## config.mk

```make
export PLATFORM = asap7
export DESIGN_NAME = mem_port_arbiter
export DESIGN_NICKNAME = d
export VERILOG_FILES = /design/src/rtl/mem_port_arbiter.sv
export SDC_FILE = /design/constraint.sdc
export NUM_CORES = 1
export LEC_CHECK = 0
export ABC_AREA = 1
export BUFFER_PORTS_ARGS = -buffer_cell BUFx2_ASAP7_75t_R
export CAP_MARGIN = 20
export CORE_ASPECT_RATIO = 1.2
export CORE_MARGIN = 2
export CORE_UTILIZATION = 25
export CORNER = BC
export DETAILED_ROUTE_END_ITERATION = 7
export SYNTH_ARGS = -nofsm -noshare
export SYNTH_HDL_FRONTEND = slang
export SYNTH_SLANG_ARGS = --single-unit
```

## constraint.sdc

```tcl
# times in ps, capacitances in fF
create_clock -name clk -period 310 [get_ports clk]
set_clock_uncertainty 5 [all_clocks]
set_input_delay 77.5 -clock clk [delete_from_list [all_inputs] [get_ports clk]]
set_output_delay 77.5 -clock clk [all_outputs]
set_load 0.5 [all_outputs]
```

## src/rtl/mem_port_arbiter.sv

```systemverilog
// mem_port_arbiter: arbitrates an instruction-fetch and a data requester onto a
// single-port synchronous RAM, returning read data one cycle after acceptance.
module mem_port_arbiter #(
  parameter int ADDR_WIDTH   = 12,
  parameter int DATA_WIDTH   = 12,
  parameter int STARVE_LIMIT = 4
) (
  input  logic                  clk,
  input  logic                  rst_n,
  input  logic                  if_req_valid,
  input  logic [ADDR_WIDTH-1:0] if_req_addr,
  output logic                  if_req_ready,
  output logic                  if_rsp_valid,
  output logic [DATA_WIDTH-1:0] if_rsp_data,
  input  logic                  d_req_valid,
  input  logic                  d_req_we,
  input  logic [ADDR_WIDTH-1:0] d_req_addr,
  input  logic [DATA_WIDTH-1:0] d_req_wdata,
  output logic                  d_req_ready,
  output logic                  d_rsp_valid,
  output logic [DATA_WIDTH-1:0] d_rsp_data,
  output logic [ADDR_WIDTH-1:0] mem_addr,
  output logic                  mem_write_enable,
  output logic [DATA_WIDTH-1:0] mem_data_in,
  input  logic [DATA_WIDTH-1:0] mem_data_out
);

  // A limit of 0 still needs a 1-bit counter; it simply never increments.
  localparam int               CNT_W = (STARVE_LIMIT < 1) ? 1 : $clog2(STARVE_LIMIT + 1);
  localparam logic [CNT_W-1:0] LIMIT = CNT_W'(STARVE_LIMIT);

  logic [CNT_W-1:0] r_starve_cnt;
  logic             r_if_rsp_valid;
  logic             r_d_rsp_valid;
  logic             w_conflict;
  logic             w_grant_d;
  logic             w_grant_f;

  assign w_conflict = if_req_valid && d_req_valid;

  // Grants are gated by rst_n so the RAM port and readies sit idle during reset.
  assign w_grant_d = rst_n && d_req_valid && (!if_req_valid || (r_starve_cnt < LIMIT));
  assign w_grant_f = rst_n && if_req_valid && !w_grant_d;

  assign if_req_ready = w_grant_f;
  assign d_req_ready  = w_grant_d;

  always_comb begin
    mem_addr         = '0;
    mem_write_enable = 1'b0;
    mem_data_in      = '0;
    if (w_grant_d) begin
      mem_addr         = d_req_addr;
      mem_write_enable = d_req_we;
      mem_data_in      = d_req_wdata;
    end else if (w_grant_f) begin
      mem_addr = if_req_addr;
    end
  end

  always_ff @(posedge clk or negedge rst_n) begin
    if (!rst_n) begin
      r_if_rsp_valid <= 1'b0;
      r_d_rsp_valid  <= 1'b0;
      r_starve_cnt   <= '0;
    end else begin
      r_if_rsp_valid <= w_grant_f;
      r_d_rsp_valid  <= w_grant_d && !d_req_we;
      if (w_conflict && w_grant_d) begin
        if (r_starve_cnt != LIMIT)
          r_starve_cnt <= r_starve_cnt + CNT_W'(1);
      end else begin
        r_starve_cnt <= '0;
      end
    end
  end

  assign if_rsp_valid = r_if_rsp_valid;
  assign d_rsp_valid  = r_d_rsp_valid;
  assign if_rsp_data  = mem_data_out;
  assign d_rsp_data   = mem_data_out;

endmodule

```

## asap7_excerpts/config.mk

```make
# From asap7/config.mk (excerpt)
# The design's config.mk overrides what is set with ?=.
export DONT_USE_CELLS          = *x1p*_ASAP7* *xp*_ASAP7*
export DONT_USE_CELLS          += SDF* ICG*
export IO_PLACER_H             ?= M4
export IO_PLACER_V             ?= M5
export PLACE_DENSITY ?= 0.60
export MIN_ROUTING_LAYER       ?= M2
export MIN_CLK_ROUTING_LAYER   ?= M4
export MAX_ROUTING_LAYER       ?= M7
```

## asap7_excerpts/tech.lef

```lef
# From asap7/lef/asap7_tech_1x_201209.lef (excerpt)
LAYER M2
  TYPE ROUTING ;
  DIRECTION HORIZONTAL ;
  WIDTH 0.018 ;
  PITCH 0.045 0.036 ;
END M2
LAYER M3
  TYPE ROUTING ;
  DIRECTION VERTICAL ;
  PITCH 0.036 ;
  WIDTH 0.018 ;
END M3
LAYER M4
  TYPE ROUTING ;
  DIRECTION HORIZONTAL ;
  PITCH 0.048 ;
  WIDTH 0.024 ;
END M4
LAYER M5
  TYPE ROUTING ;
  DIRECTION VERTICAL ;
  PITCH 0.048 ;
  WIDTH 0.024 ;
END M5
LAYER M6
  TYPE ROUTING ;
  DIRECTION HORIZONTAL ;
  PITCH 0.064 ;
  WIDTH 0.032 ;
END M6
LAYER M7
  TYPE ROUTING ;
  DIRECTION VERTICAL ;
  PITCH 0.064 ;
  WIDTH 0.032 ;
  TYPE ROUTING ;
  DIRECTION VERTICAL ;
END M7
# From asap7/lef/asap7sc7p5t_28_R_1x_220121a.lef (excerpt)
SITE asap7sc7p5t
  CLASS CORE ;
  SIZE 0.054 BY 0.270 ;
END asap7sc7p5t
```

## asap7_excerpts/setRC.tcl

```tcl
# From asap7/setRC.tcl (excerpt)
# Resistance in kohm and capacitance in fF, per um of wire. Final timing uses extracted values instead.
set_layer_rc -layer M2 -resistance 4.62311E-02 -capacitance 1.84542E-01
set_layer_rc -layer M3 -resistance 3.63251E-02 -capacitance 1.53955E-01
set_layer_rc -layer M4 -resistance 2.03083E-02 -capacitance 1.89434E-01
set_layer_rc -layer M5 -resistance 1.93005E-02 -capacitance 1.71593E-01
set_layer_rc -layer M6 -resistance 1.18619E-02 -capacitance 1.76146E-01
set_layer_rc -layer M7 -resistance 1.25311E-02 -capacitance 1.47030E-01
set_wire_rc -signal -resistance 3.23151E-02 -capacitance 1.73323E-01
set_wire_rc -clock -resistance 5.13971E-02 -capacitance 1.44549E-01
```

## asap7_excerpts/cells.lib

```liberty
/* Parts of the Liberty data used for synthesis and timing (excerpt, values as in the source).
   Cells: for some kinds of gate, the type with the most total area after synthesis of the first
   run. Some cells of the worst setup path after synthesis of the first run are included. Delay
   tables are given for some arcs of that path, cut to the rows and columns near its slews and
   loads. All files have the units and conditions of the first. Other cells, attributes and tables
   are omitted. */
/* asap7/lib/NLDM/asap7sc7p5t_INVBUF_RVT_FF_nldm_220122.lib.gz */
library (asap7sc7p5t_INVBUF_RVT_FF_nldm_211120) {
  delay_model : table_lookup;
  capacitive_load_unit (1,ff);
  leakage_power_unit : "1pW";
  time_unit : "1ps";
  voltage_unit : "1V";
  nom_temperature : 0;
  nom_voltage : 0.77;
  operating_conditions (PVT_0P77V_0C) {
    process : 1;
    temperature : 0;
    voltage : 0.77;
  }
  lu_table_template (delay_template_7x7_x1) {
    variable_1 : input_net_transition;
    variable_2 : total_output_net_capacitance;
  }
  cell (BUFx2_ASAP7_75t_R) {
    area : 0.0729;
    leakage_power () {
      value : 86.9786;
    }
    pin (Y) {
      direction : output;
      function : "A";
    }
    pin (A) {
      direction : input;
      capacitance : 0.577042;
    }
  }
  cell (BUFx6f_ASAP7_75t_R) {
    area : 0.1458;
    pin (Y) {
      direction : output;
      function : "A";
      timing () {
        related_pin : "A";
        timing_sense : positive_unate;
        timing_type : combinational;
        cell_rise (delay_template_7x7_x1) {
          index_1 ("5, 10, 20, 40");
          index_2 ("5.76, 11.52, 23.04, 46.08");
          values ( \
            "12.8783, 15.8158, 21.211, 31.6714", \
            "14.4453, 17.3573, 22.7503, 33.1754", \
            "17.0001, 19.9247, 25.3504, 35.7968", \
            "20.5212, 23.5191, 28.9429, 39.4394" \
          );
        }
      }
    }
    pin (A) {
      direction : input;
      capacitance : 1.33316;
    }
  }
}
/* asap7/lib/NLDM/asap7sc7p5t_SIMPLE_RVT_FF_nldm_211120.lib.gz */
library (asap7sc7p5t_SIMPLE_RVT_FF_nldm_250407) {
  lu_table_template (delay_template_7x7) {
    variable_1 : input_net_transition;
    variable_2 : total_output_net_capacitance;
  }
  cell (AND2x4_ASAP7_75t_R) {
    area : 0.1458;
    pin (Y) {
      direction : output;
      function : "(A * B)";
      timing () {
        related_pin : "A";
        timing_sense : positive_unate;
        timing_type : combinational;
        cell_rise (delay_template_7x7) {
          index_1 ("5, 10");
          index_2 ("2.88, 5.76");
          values ( \
            "14.1591, 16.6576", \
            "15.1338, 17.6328" \
          );
        }
      }
    }
    pin (A) {
      direction : input;
      capacitance : 1.12829;
    }
    pin (B) {
      direction : input;
      capacitance : 1.0873;
    }
  }
  cell (AND3x2_ASAP7_75t_R) {
    area : 0.10206;
    pin (Y) {
      direction : output;
      function : "(A * B * C)";
      timing () {
        related_pin : "A";
        timing_sense : positive_unate;
        timing_type : combinational;
        cell_rise (delay_template_7x7) {
          index_1 ("10, 20, 40");
          index_2 ("1.44, 2.88");
          values ( \
            "21.0839, 24.0122", \
            "23.8646, 26.776", \
            "28.2914, 31.2559" \
          );
        }
      }
    }
    pin (A) {
      direction : input;
      capacitance : 0.654126;
    }
    pin (B) {
      direction : input;
      capacitance : 0.612335;
    }
    pin (C) {
      direction : input;
      capacitance : 0.645518;
    }
  }
  cell (NAND3x1_ASAP7_75t_R) {
    area : 0.16038;
    cell_leakage_power : 109.163;
    leakage_power () {
      value : 109.163;
    }
    pin (Y) {
      direction : output;
      function : "(!A) + (!B) + (!C)";
    }
    pin (A) {
      direction : input;
      capacitance : 1.42068;
    }
    pin (B) {
      direction : input;
      capacitance : 1.38196;
    }
    pin (C) {
      direction : input;
      capacitance : 1.33341;
    }
  }
}
/* asap7/lib/NLDM/asap7sc7p5t_SEQ_RVT_FF_nldm_220123.lib */
library (asap7sc7p5t_SEQ_RVT_FF_nldm_220123) {
  cell (DFFASRHQNx1_ASAP7_75t_R) {
    area : 0.37908;
    leakage_power () {
      value : 190.671;
    }
    pin (QN) {
      direction : output;
      function : "IQN";
    }
    pin (CLK) {
      direction : input;
      capacitance : 0.503152;
    }
    pin (D) {
      direction : input;
      capacitance : 0.623429;
    }
    pin (RESETN) {
      direction : input;
      capacitance : 0.802909;
    }
    pin (SETN) {
      direction : input;
      capacitance : 1.16446;
    }
    ff (IQN,IQNN) {
      clear : "!SETN";
      clocked_on : "CLK";
      next_state : "!D";
      preset : "!RESETN";
    }
  }
}
```

## Cells and area after synthesis of the first run, for the excerpt's cell types

Cells by type:

| cell type | number | area of all instances (µm²) |
|---|---|---|
| NAND3x1 | 25 | 4.010 |
| DFFASRHQNx1 | 5 | 1.895 |
| BUFx2 | 24 | 1.750 |
| BUFx6f | 5 | 0.729 |
| AND3x2 | 2 | 0.204 |
| AND2x4 | 1 | 0.146 |
| other types (12) | 42 | 3.747 |
| total | 104 | 12.480 |

## Cell delays on the worst setup path before layout of the first run

OpenSTA, ideal clock, no wires.

- Path kind: in2out
- Input arrival: 77.5 ps

Arcs:

| cell type | arc | transitions | input slew (ps) | fanout | load (fF) | cell delay (ps) | output arrival (ps) |
|---|---|---|---|---|---|---|---|
| AND2x4 | A -> Y | rise -> rise | 0.0 | 1 | 1.33 | 11.8 | 89.3 |
| BUFx6f | A -> Y | rise -> rise | 6.0 | 8 | 10.58 | 15.7 | 105.0 |
| BUFx6f | A -> Y | rise -> rise | 14.0 | 10 | 12.30 | 18.7 | 123.7 |
| AND3x2 | A -> Y | rise -> rise | 15.8 | 1 | 0.50 | 20.8 | 144.5 |

- Data arrival time: 144.5 ps
- Required time: 227.5 ps
- Path slack: 83.0 ps

==> results of run 1 <==
## synthesized netlist by cell type (all sizes together)
cell       count
NAND3         25
DFFASRHQN      5
BUF           31
TIEHI          1
INV            5
NAND2         15
AND3          13
AND2           3
NOR2           4
OR2            1
XNOR2          1
## critical path, cell delays in order
cell and delay (ps):
BUFx2 18, AND2x2 45, NAND3x1 12, NAND2x1 12, BUFx2 14
## power by group through the flow
stage | combinational, uW | sequential [uW] | clock (uW)
2_1_floorplan | 26.3 | 15.8 | 0
3_3_place_gp | 41.4 | 15.8 | 0
3_5_place_dp | 41.4 | 15.9 | 0
4_1_cts | 41.5 | 15.6 | 27.0
5_1_grt | 43.3 | 15.6 | 28.3
6_report | 40.7 | 15.6 | 26.7
## cell families (layout without fill, tap and decap cells)
| group | count (synthesis) | count (layout) |
|---|---|---|
| flip-flops | 5 | 5 |
| XOR/XNOR | 1 | 1 |
| other | 1 | 5 |
| AND/OR/NAND/NOR | 61 | 61 |
| buffers and inverters | 36 | 82 |
## routing by layer
layer	GRT usage	wire (um)	up-vias
M3	0.0543	127	91
M4	0.0289	61	60
M2	0.0688	118	465
M7	0	0	-
M1	-	-	407
M5	0.0327	61	14
M6	0.00252	2	0
## final cells by class
class,instances,area share
Clock buffer,4,0.0169
Inverter,5,0.0144
Multi-Input combinational cell,62,0.440
Sequential cell,5,0.110
Tap cell,56,0.0947
Tie cell,5,0.0127
Timing Repair Buffer,73,0.312
## flip-flops by register name, indices dropped and copies added (netlist names)
name          flops
r_starve_cnt      3
if_rsp_valid      1
d_rsp_valid       1
## worst paths after layout
| kind | from | end | cells past startpoint |
|---|---|---|---|
| max | rst_n | mem_addr[10] | 5 |
| min | rst_n | d_rsp_valid | 1 |
| max reg2reg | r_starve_cnt[2] | if_rsp_valid | 3 |
| min reg2reg | r_starve_cnt[0] | r_starve_cnt[0] | 2 |
| max in group asynchronous | rst_n | r_starve_cnt[1] | 1 |
| min in group clk | r_starve_cnt[0] | r_starve_cnt[0] | 2 |
## through the flow
stage,total power (uW),area [um2]
2_1_floorplan,42.1,12.7
3_3_place_gp,57.3,17.0
3_5_place_dp,57.3,17.0
4_1_cts,84.2,17.2
5_1_grt,87.3,17.2
6_report,83.0,17.2
==> results.md, run 1 <==
- Initial Utilization: 0.259
- Total CTS buffers: 3
- Reg area: 1.90 um2
- Top-area cell type share of the netlist area: 0.321
- CTS Hold Bufs: 0
- CP required: 228 ps
- CP endpoint kind: output pin
- Total grt overflow: 0
- Worst Tran Pin Value: 70.1 ps
- Drt first pass iters: 2
- CTS max path bufs: 2
- Dpl cells: 206
- Yosys top cell by area: NAND3x1
- Worst min path class: in2async
- Final period util: 0.855
- Peak VDD IR: 602 uV
- Minimum clock period: 265 ps
- First-pass GRT wire length: 568 um
- WL per Instance: 1.77 um
- Max Clk Rate: 3770 MHz
- Reg power frac: 0.188
- Multi-input gate area: 7.58 um2
- Clock network power share: 0.322
- Crit path DAT: 183 ps
- Synth Instances: 104
- Power per cell area: 4810 nW/um2
- Worst Hold Slack: 41.7 ps
- DP HPWL: 332 um
- Compound-gate portion of the synthesized area: 0
- Largest family of logic cells by synthesized area: simple AND/OR/NAND/NOR gates
- Clk root buf: BUFx2
- Slew Limit Fails: 0
- Total GRT Usage: 0.0368
- Max-cap violation count: 0
- GP Congestion: 0.517
- Port Buf Inserts: 69
- Die Wd: 10.4 um
- Post-synthesis xor/xnor area fraction: 0.0129
- Diodes inserted: 0
- Clk Latency, worst-skew pair: 26 ps
- Gate power share: 0.490
- RSZ-0062 raised after global routing: false
- Internal power: 53.7 uW
- Adder-Cell Fraction of Synth Area: 0
- Worst setup margin: 44.9 ps
- Mapped Avg Cell Area: 0.120 um2
- Die Y: 11.7 um
- Most frequent cells in the layout: 73 x BUFx2, 25 x NAND3x1, 14 x NAND2x1
- Post-synthesis simple-gate area fraction: 0.595
- Finished Layout Cells: 210
- Synth Register Bits: 5
- Synth-to-Final Area Change: 38.2%
- Clock-pin transition on the worst setup and hold timing paths: 9 ps
- Final Hold Fails: 0
- Die area: 123 um2
- Fin util: 0.358
- Nature of the critical path startpoint: input port
- Warnings from Yosys: 1
- DRC viols: 0
- Largest net degree at the start of global routing: 27
- Number of global-route vias before repair: 1,073
- Fillers: 254
- Total I/O pin count: 106
- CTS tree: built
- Setup total negative slack: 0 ps
- Core Footprint: 48.2 um2
- Vias per inst: 4.94
- Nets@finish: 208
- Clock sink count: 5
- Commonest non-fill, non-tap cell in the layout: BUFx2
- Flop2flop setup slack: 174 ps
- Post-cts resize count: 0
- Synth unique cells: 18
- Layout cell share with drive strength beyond 1: 0.565
- Site row count: 28
- DRT Wirelength: 371 um
- Drt first-iter violations: 18
- Switch share: 0.353
- Crit Path Max Fanout: 14
- # setup viols final: 0
- Post-CTS setup buffers: 0
- Kind of critical path: in2out
- Sw Pwr: 29.3 uW
- H-tree levels: 1
- Post-synthesis sequential area ratio: 0.152
- Synthesized cell area: 12.5 um2
- Status: finished clean
- Leak Pwr: 0.0101 uW
- Dpl ws: 43.6 ps
- Slew HR: 0.781
- Post-route ant nets: 0
- Via Count: 1,037
- Top post-synthesis cells by area: NAND3x1 32%, DFFASRHQNx1 15%, BUFx2 14%
No activity file was read; power rests on OpenSTA's default activity.
==> run 2: changes to the inputs <==
- CORE_UTILIZATION: 25 -> 40
- PLACE_DENSITY: unset -> 0.88
==> results.md, run 2 (synthesized netlist as in run 1, its figures left out) <==
- Worst min path class: in2async
- Number of global-route vias before repair: 1,043 (-2.8%)
- DP HPWL: 364 um (+9.9%)
- Clk Latency, worst-skew pair: 26 ps (about the same)
- Total grt overflow: 0 (unchanged)
- DRT M2 WL: 93 um (-21%)
- Sw Pwr: 29.2 uW (-0.35%)
- Crit path DAT: 186 ps (+3 ps)
- Flop2flop setup slack: 160 ps (-14 ps)
- Kind of critical path: in2out
- GP Congestion: 0.530 (+2.6%)
- Clock sink count: 5 (unchanged)
- Crit Path Max Fanout: 14 (unchanged)
- First-pass GRT wire length: 563 um (-0.88%)
- Vias per inst: 5.33 (+8.0%)
- Worst Tran Pin Value: 69.7 ps (-0.444 ps)
- Post-cts resize count: 0 (unchanged)
- Synth-to-Final Area Change: 34.9%
- Core Footprint: 29.8 um2 (-38%)
- Max-cap violation count: 0 (unchanged)
- Switch share: 0.352 (-0.000596)
- DRT Wirelength: 393 um (+5.9%)
- Clk root buf: BUFx2
- Port Buf Inserts: 69 (unchanged)
- Setup total negative slack: 0 ps (unchanged)
- Status: finished clean
- Most frequent cells in the layout: 73 x BUFx2, 25 x NAND3x1, 14 x NAND2x1
- Die area: 92.1 um2 (-25%)
- Commonest non-fill, non-tap cell in the layout: BUFx2
- CTS Hold Bufs: 0 (unchanged)
- Site row count: 22 (-21%)
- Multi-input gate area: 7.58 um2 (unchanged)
- Reg power frac: 0.188 (about the same)
- H-tree levels: 1 (unchanged)
- Dpl ws: 44.1 ps (+0.511 ps)
- Final Hold Fails: 0 (unchanged)
- WL per Instance: 2.01 um (+13%)
- Layout cell share with drive strength beyond 1: 0.559 (-0.00572)
- Initial Utilization: 0.418 (+0.159)
- CP endpoint kind: output pin
- Nature of the critical path startpoint: input port
- Drt first pass iters: 2 (unchanged)
- Fillers: 179 (-30%)
- Final period util: 0.866 (+0.0109)
- Clock network power share: 0.316 (-0.006)
- Clock-pin transition on the worst setup and hold timing paths: 9 ps (about the same)
- Largest net degree at the start of global routing: 27 (unchanged)
- CTS max path bufs: 2 (unchanged)
- CTS tree: built
- Internal power: 53.6 uW (about the same)
- Total CTS buffers: 3 (unchanged)
- Fin util: 0.565 (+0.206)
- Slew Limit Fails: 0 (unchanged)
- Length of routed M3 wiring: 154 um (+21%)
- Diodes inserted: 0 (unchanged)
- Die Y: 10.1 um (-14%)
- Nets@finish: 206 (-0.96%)
- M4 wire length: 75 um (+23%)
- Peak VDD IR: 1990 uV (+230%)
- Power per cell area: 4920 nW/um2 (+2.2%)
- Drt first-iter violations: 9 (-9)
- Gate power share: 0.496 (+0.006)
- Leak Pwr: 0.0101 uW (unchanged)
- Die Wd: 9.10 um (-13%)
- Worst setup margin: 41.5 ps (-3.37 ps)
- Post-route ant nets: 0 (unchanged)
- Max Clk Rate: 3720 MHz (-1.3%)
- Slew HR: 0.782 (+0.00139)
- Total I/O pin count: 106 (unchanged)
- Max reg flops: 3 (unchanged)
- Minimum clock period: 268 ps (+3.37 ps)
- # setup viols final: 0 (unchanged)
- CP required: 228 ps (about the same)
- Post-CTS setup buffers: 0 (unchanged)
- Reg area: 1.90 um2 (unchanged)
- Total GRT Usage: 0.0502 (+0.0134)
- RSZ-0062 raised after global routing: false
- Via Count: 1,045 (+0.77%)
- Top reg by flops: r_starve_cnt
- DRC viols: 0 (unchanged)
==> run 2: cell count changes in the layout (fill, tap and decap cells not counted) <==
cell	change
BUFx3	-4
BUFx6f	+2
==> run 2: worst max-delay path: stages <==
cell     delay, ps
BUFx2           18
AND2x2          45
NAND3x1         13
NAND2x1         13
BUFx2           14
==> run 2: stage by stage <==
step	instances	cell area (um2)	power [uW]	hold WS (ps)
floorplan	108	12.7	42.1	42.6
global placement	192	16.5	56.7	44.1
detailed placement	192	16.5	57.4	45.7
CTS	196	16.8	83.7	42.5
global route	196	16.8	86.7	41.4
finish	196	16.8	82.8	42.9
==> run 2: layer usage <==
metal	GRT usage	part of all wire	vias up
M7	0	0	-
M6	0.00141	0	0
M5	0.0539	0.18	5
M4	0.0394	0.19	74
M3	0.0826	0.39	90
M2	0.0764	0.24	473
M1	-	-	403
==> run 2: area by class of cell <==
| type | instances | share of cell area |
|---|---|---|
| Multi-Input combinational cell | 62 | 0.450 |
| Timing Repair Buffer | 71 | 0.316 |
| Sequential cell | 5 | 0.113 |
| Tap cell | 44 | 0.0762 |
| Clock buffer | 4 | 0.0173 |
| Inverter | 5 | 0.0147 |
| Tie cell | 5 | 0.0130 |
==> run 2: worst paths after layout <==
check / startpoint / cells past startpoint / to
setup reg to reg: r_starve_cnt[2] / 3 / if_rsp_valid
hold / removal: rst_n / 1 / r_starve_cnt[2]
hold reg to reg: r_starve_cnt[0] / 2 / r_starve_cnt[0]
setup / recovery: rst_n / 5 / mem_addr[9]
min in group clk: r_starve_cnt[0] / 2 / r_starve_cnt[0]
max in group asynchronous: rst_n / 1 / r_starve_cnt[1]
==> run 2: power groups by stage <==
stage               clock, uW  sequential (uW)  combinational (uW)
detailed placement          0             15.9                41.6
global route             27.9             15.6                43.1
floorplan                   0             15.8                26.3
finish                   26.2             15.6                41.1
global placement            0             15.8                40.8
CTS                      26.4             15.6                41.7
==> run 3: changes to the inputs <==
- ABC_AREA: 1 -> 0
- CORE_UTILIZATION: 40 -> 32
- PLACE_DENSITY: 0.88 -> 0.82
- clock period: 310 -> 300 ps (I/O delays scaled with it)
==> results.md, run 3 <==
- Die Wd: 8.89 um (-2.3%)
- Synth top cells by count: 29 x BUFx2, 15 x AND3x1, 14 x AND2x2
- Drt first pass iters: 3 (+1)
- Clk root buf: BUFx2
- DRC viols: 0 (unchanged)
- CTS Hold Bufs: 0 (unchanged)
- Clock network power share: 0.337 (+0.021)
- Core Footprint: 27.3 um2 (-8.7%)
- Largest net degree at the start of global routing: 36 (+33%)
- DRT Wirelength: 341 um (-13%)
- Crit path to: if_req_ready
- Vias per inst: 5.80 (+8.8%)
- Fillers: 179 (unchanged)
- Max stage delay on crit path: 38 ps (-6 ps)
- Worst min path class: reg2reg
- RSZ-0062 raised after global routing: false
- Warnings from Yosys: 1 (unchanged)
- Clock sink count: 5 (unchanged)
- Top post-synthesis cells by area: BUFx2 23%, DFFASRHQNx1 21%, AO32x1 15%
- Minimum clock period: 274 ps
- Cells along the critical path: BUFx2 -> BUFx3 -> AND3x1 -> BUFx2
- Critical Path Source: rst_n
- Drt first-iter violations: 22 (+13)
- Initial Utilization: 0.338 (-0.0807)
- Internal power: 56.8 uW (+5.9%)
- Post-synthesis sequential area ratio: 0.206 (+0.0542)
- Most common cell in the netlist: BUFx2
- Max Clk Rate: 3650 MHz
- Setup total negative slack: 0 ps (unchanged)
- WL per Instance: 1.92 um (-4.5%)
- Nets@finish: 190 (-7.8%)
- R2r startpoint: r_starve_cnt[2]
- First-pass GRT wire length: 492 um (-13%)
- Crit path DAT: 194 ps (+8 ps)
- Total I/O pin count: 106 (unchanged)
- CTS max path bufs: 2 (unchanged)
- Peak VDD IR: 2090 uV (+4.7%)
- Crit Path Max Fanout: 35 (+21)
- Clk Latency, worst-skew pair: 26 ps (about the same)
- GP Congestion: 0.544 (+2.7%)
- Clock-pin transition on the worst setup and hold timing paths: 9 ps (about the same)
- Top reg by flops: r_starve_cnt
- Synth Register Bits: 5 (unchanged)
- H-tree levels: 1 (unchanged)
- Max reg flops: 3 (unchanged)
- R2r endpoint: d_rsp_valid
- Final period util: 0.913
- CP most frequent cell: BUFx2
- Synthesized cell area: 9.20 um2 (-26%)
- Status: finished clean
- CP required: 220 ps (-8 ps)
- Worst Hold Slack: 51.1 ps (+8.21 ps)
- Via Count: 1,033 (-1.1%)
- Final Power: 82.9 uW (about the same)
- Mapped Avg Cell Area: 0.103 um2 (-14%)
- Total CTS buffers: 3 (unchanged)
- Most frequent cells in the layout: 73 x BUFx2, 15 x AND3x1, 14 x AND2x2
- Ys async rst share: 1.00 (unchanged)
- Power per cell area: 6070 nW/um2 (+23%)
- Worst Tran Pin Value: 81.6 ps (+11.9 ps)
- Post-synth top flop: DFFASRHQNx1
- Die Y: 9.87 um (-2.4%)
- Layout cell share with drive strength beyond 1: 0.669 (+0.110)
- Slew HR: 0.745 (-0.0372)
- Sw Pwr: 26.1 uW (-11%)
- Flop2flop setup slack: 162 ps (+2 ps)
- CTS tree: built
- R2R depth: 2 (-1)
- Post-cts resize count: 0 (unchanged)
- Number of global-route vias before repair: 992 (-4.9%)
- Max-cap violation count: 0 (unchanged)
- Yosys top cell by area: BUFx2
- Port Buf Inserts: 69 (unchanged)
- Kind of critical path: in2out
- Gate power share: 0.468 (-0.028)
- Top-area cell type share of the netlist area: 0.230 (-0.0915)
- Die area: 87.8 um2 (-4.6%)
- Switch share: 0.315 (-0.0377)
- Site row count: 21 (-4.5%)
- Total GRT Usage: 0.0446 (-0.00562)
- Total grt overflow: 0 (unchanged)
- CP endpoint kind: output pin
- Crit path max-delay cell type: BUFx2
- Post-route ant nets: 0 (unchanged)
- Final Hold Fails: 0 (unchanged)
- Synth-to-Final Area Change: 48.5%
- Fin util: 0.501 (-0.0632)
- Synth unique cells: 15 (-3)
- Commonest non-fill, non-tap cell in the layout: BUFx2
- Slew Limit Fails: 0 (unchanged)
- Reg power frac: 0.195 (+0.007)
- Leak Pwr: 0.00748 uW (-26%)
- Synth Instances: 89 (-14%)
- Diodes inserted: 0 (unchanged)
- # setup viols final: 0 (unchanged)
- Post-CTS setup buffers: 0 (unchanged)
- DP HPWL: 301 um (-17%)
- Nature of the critical path startpoint: input port
-- run 3: changes by cell type after synthesis, moves of 3 or more --
cell	delta
NAND2x1	-13
AO32x1	+12
AND3x1	+5
AND5x1	+3
AND2x2	+12
NAND3x1	-25
NOR2x1	-3
BUFx2	+5
BUFx6f	-4
-- run 3: per-stage QoR --
stage / cell area (um2) / setup slack [ps] / cells
finish: 13.7 / 26.1 / 178
CTS: 13.7 / 30.3 / 178
floorplan: 9.37 / 80.2 / 93
global route: 13.7 / 24.1 / 178
global placement: 13.4 / 35.4 / 174
detailed placement: 13.4 / 30.9 / 174
-- run 3: cells by family (layout without fill, tap and decap cells) --
family / after synthesis / count (layout) / share of synthesized area
buffers and inverters: 35 / 78 / 0.276
xor gates and xnor gates: 1 / 1 / 0.0174
AOI/OAI and AO/OA: 13 / 13 / 0.163
and+or+nand+nor: 34 / 34 / 0.333
other: 1 / 5 / 0.00475
DFF: 5 / 5 / 0.206
-- run 3: critical path, delay by kind of cell --
kind,cells,cell delay [ps]
buffers and inverters,3,86
and+or+nand+nor,1,24
-- run 3: power groups by stage --
stage | combinational (uW) | clock, uW | sequential, uW
2_1_floorplan | 24.8 | 0 | 16.4
3_3_place_gp | 38.5 | 0 | 16.4
3_5_place_dp | 39.1 | 0 | 16.4
4_1_cts | 39.2 | 28.0 | 16.2
5_1_grt | 40.6 | 29.7 | 16.2
6_report | 38.8 | 28.0 | 16.2
-- run 3: cell type report --
type / instances / area [um2] / share of cell area
inverters: 4 / 0.190 / 0.0139
multi-input cells: 48 / 4.72 / 0.346
flip-flops and latches: 5 / 1.90 / 0.139
tie cells: 5 / 0.219 / 0.0160
well taps: 42 / 1.22 / 0.0896
clock buffers: 4 / 0.292 / 0.0213
repair buffers: 70 / 5.12 / 0.375
-- run 3: worst min-delay path by stage --
stage                               start         endpoint  slack [ps]  cells after the start
after global placement    r_starve_cnt[0]  r_starve_cnt[0]          50                      1
after floorplan           r_starve_cnt[0]  r_starve_cnt[0]          49                      1
after global routing      r_starve_cnt[0]  r_starve_cnt[0]          52                      1
final                     r_starve_cnt[0]  r_starve_cnt[0]          51                      1
after detailed placement  r_starve_cnt[0]  r_starve_cnt[0]          51                      1
after CTS                 r_starve_cnt[0]  r_starve_cnt[0]          51                      1
-- run 3: layer usage --
layer	GRT usage	vias to the layer above	share of wire	routed length, um
M7	0	-	0	0
M6	0.00285	0	0.0029	1
M5	0.0517	14	0.17	59
M4	0.0196	78	0.097	33
M3	0.0906	88	0.49	167
M2	0.0570	473	0.23	78
M1	-	380	-	-
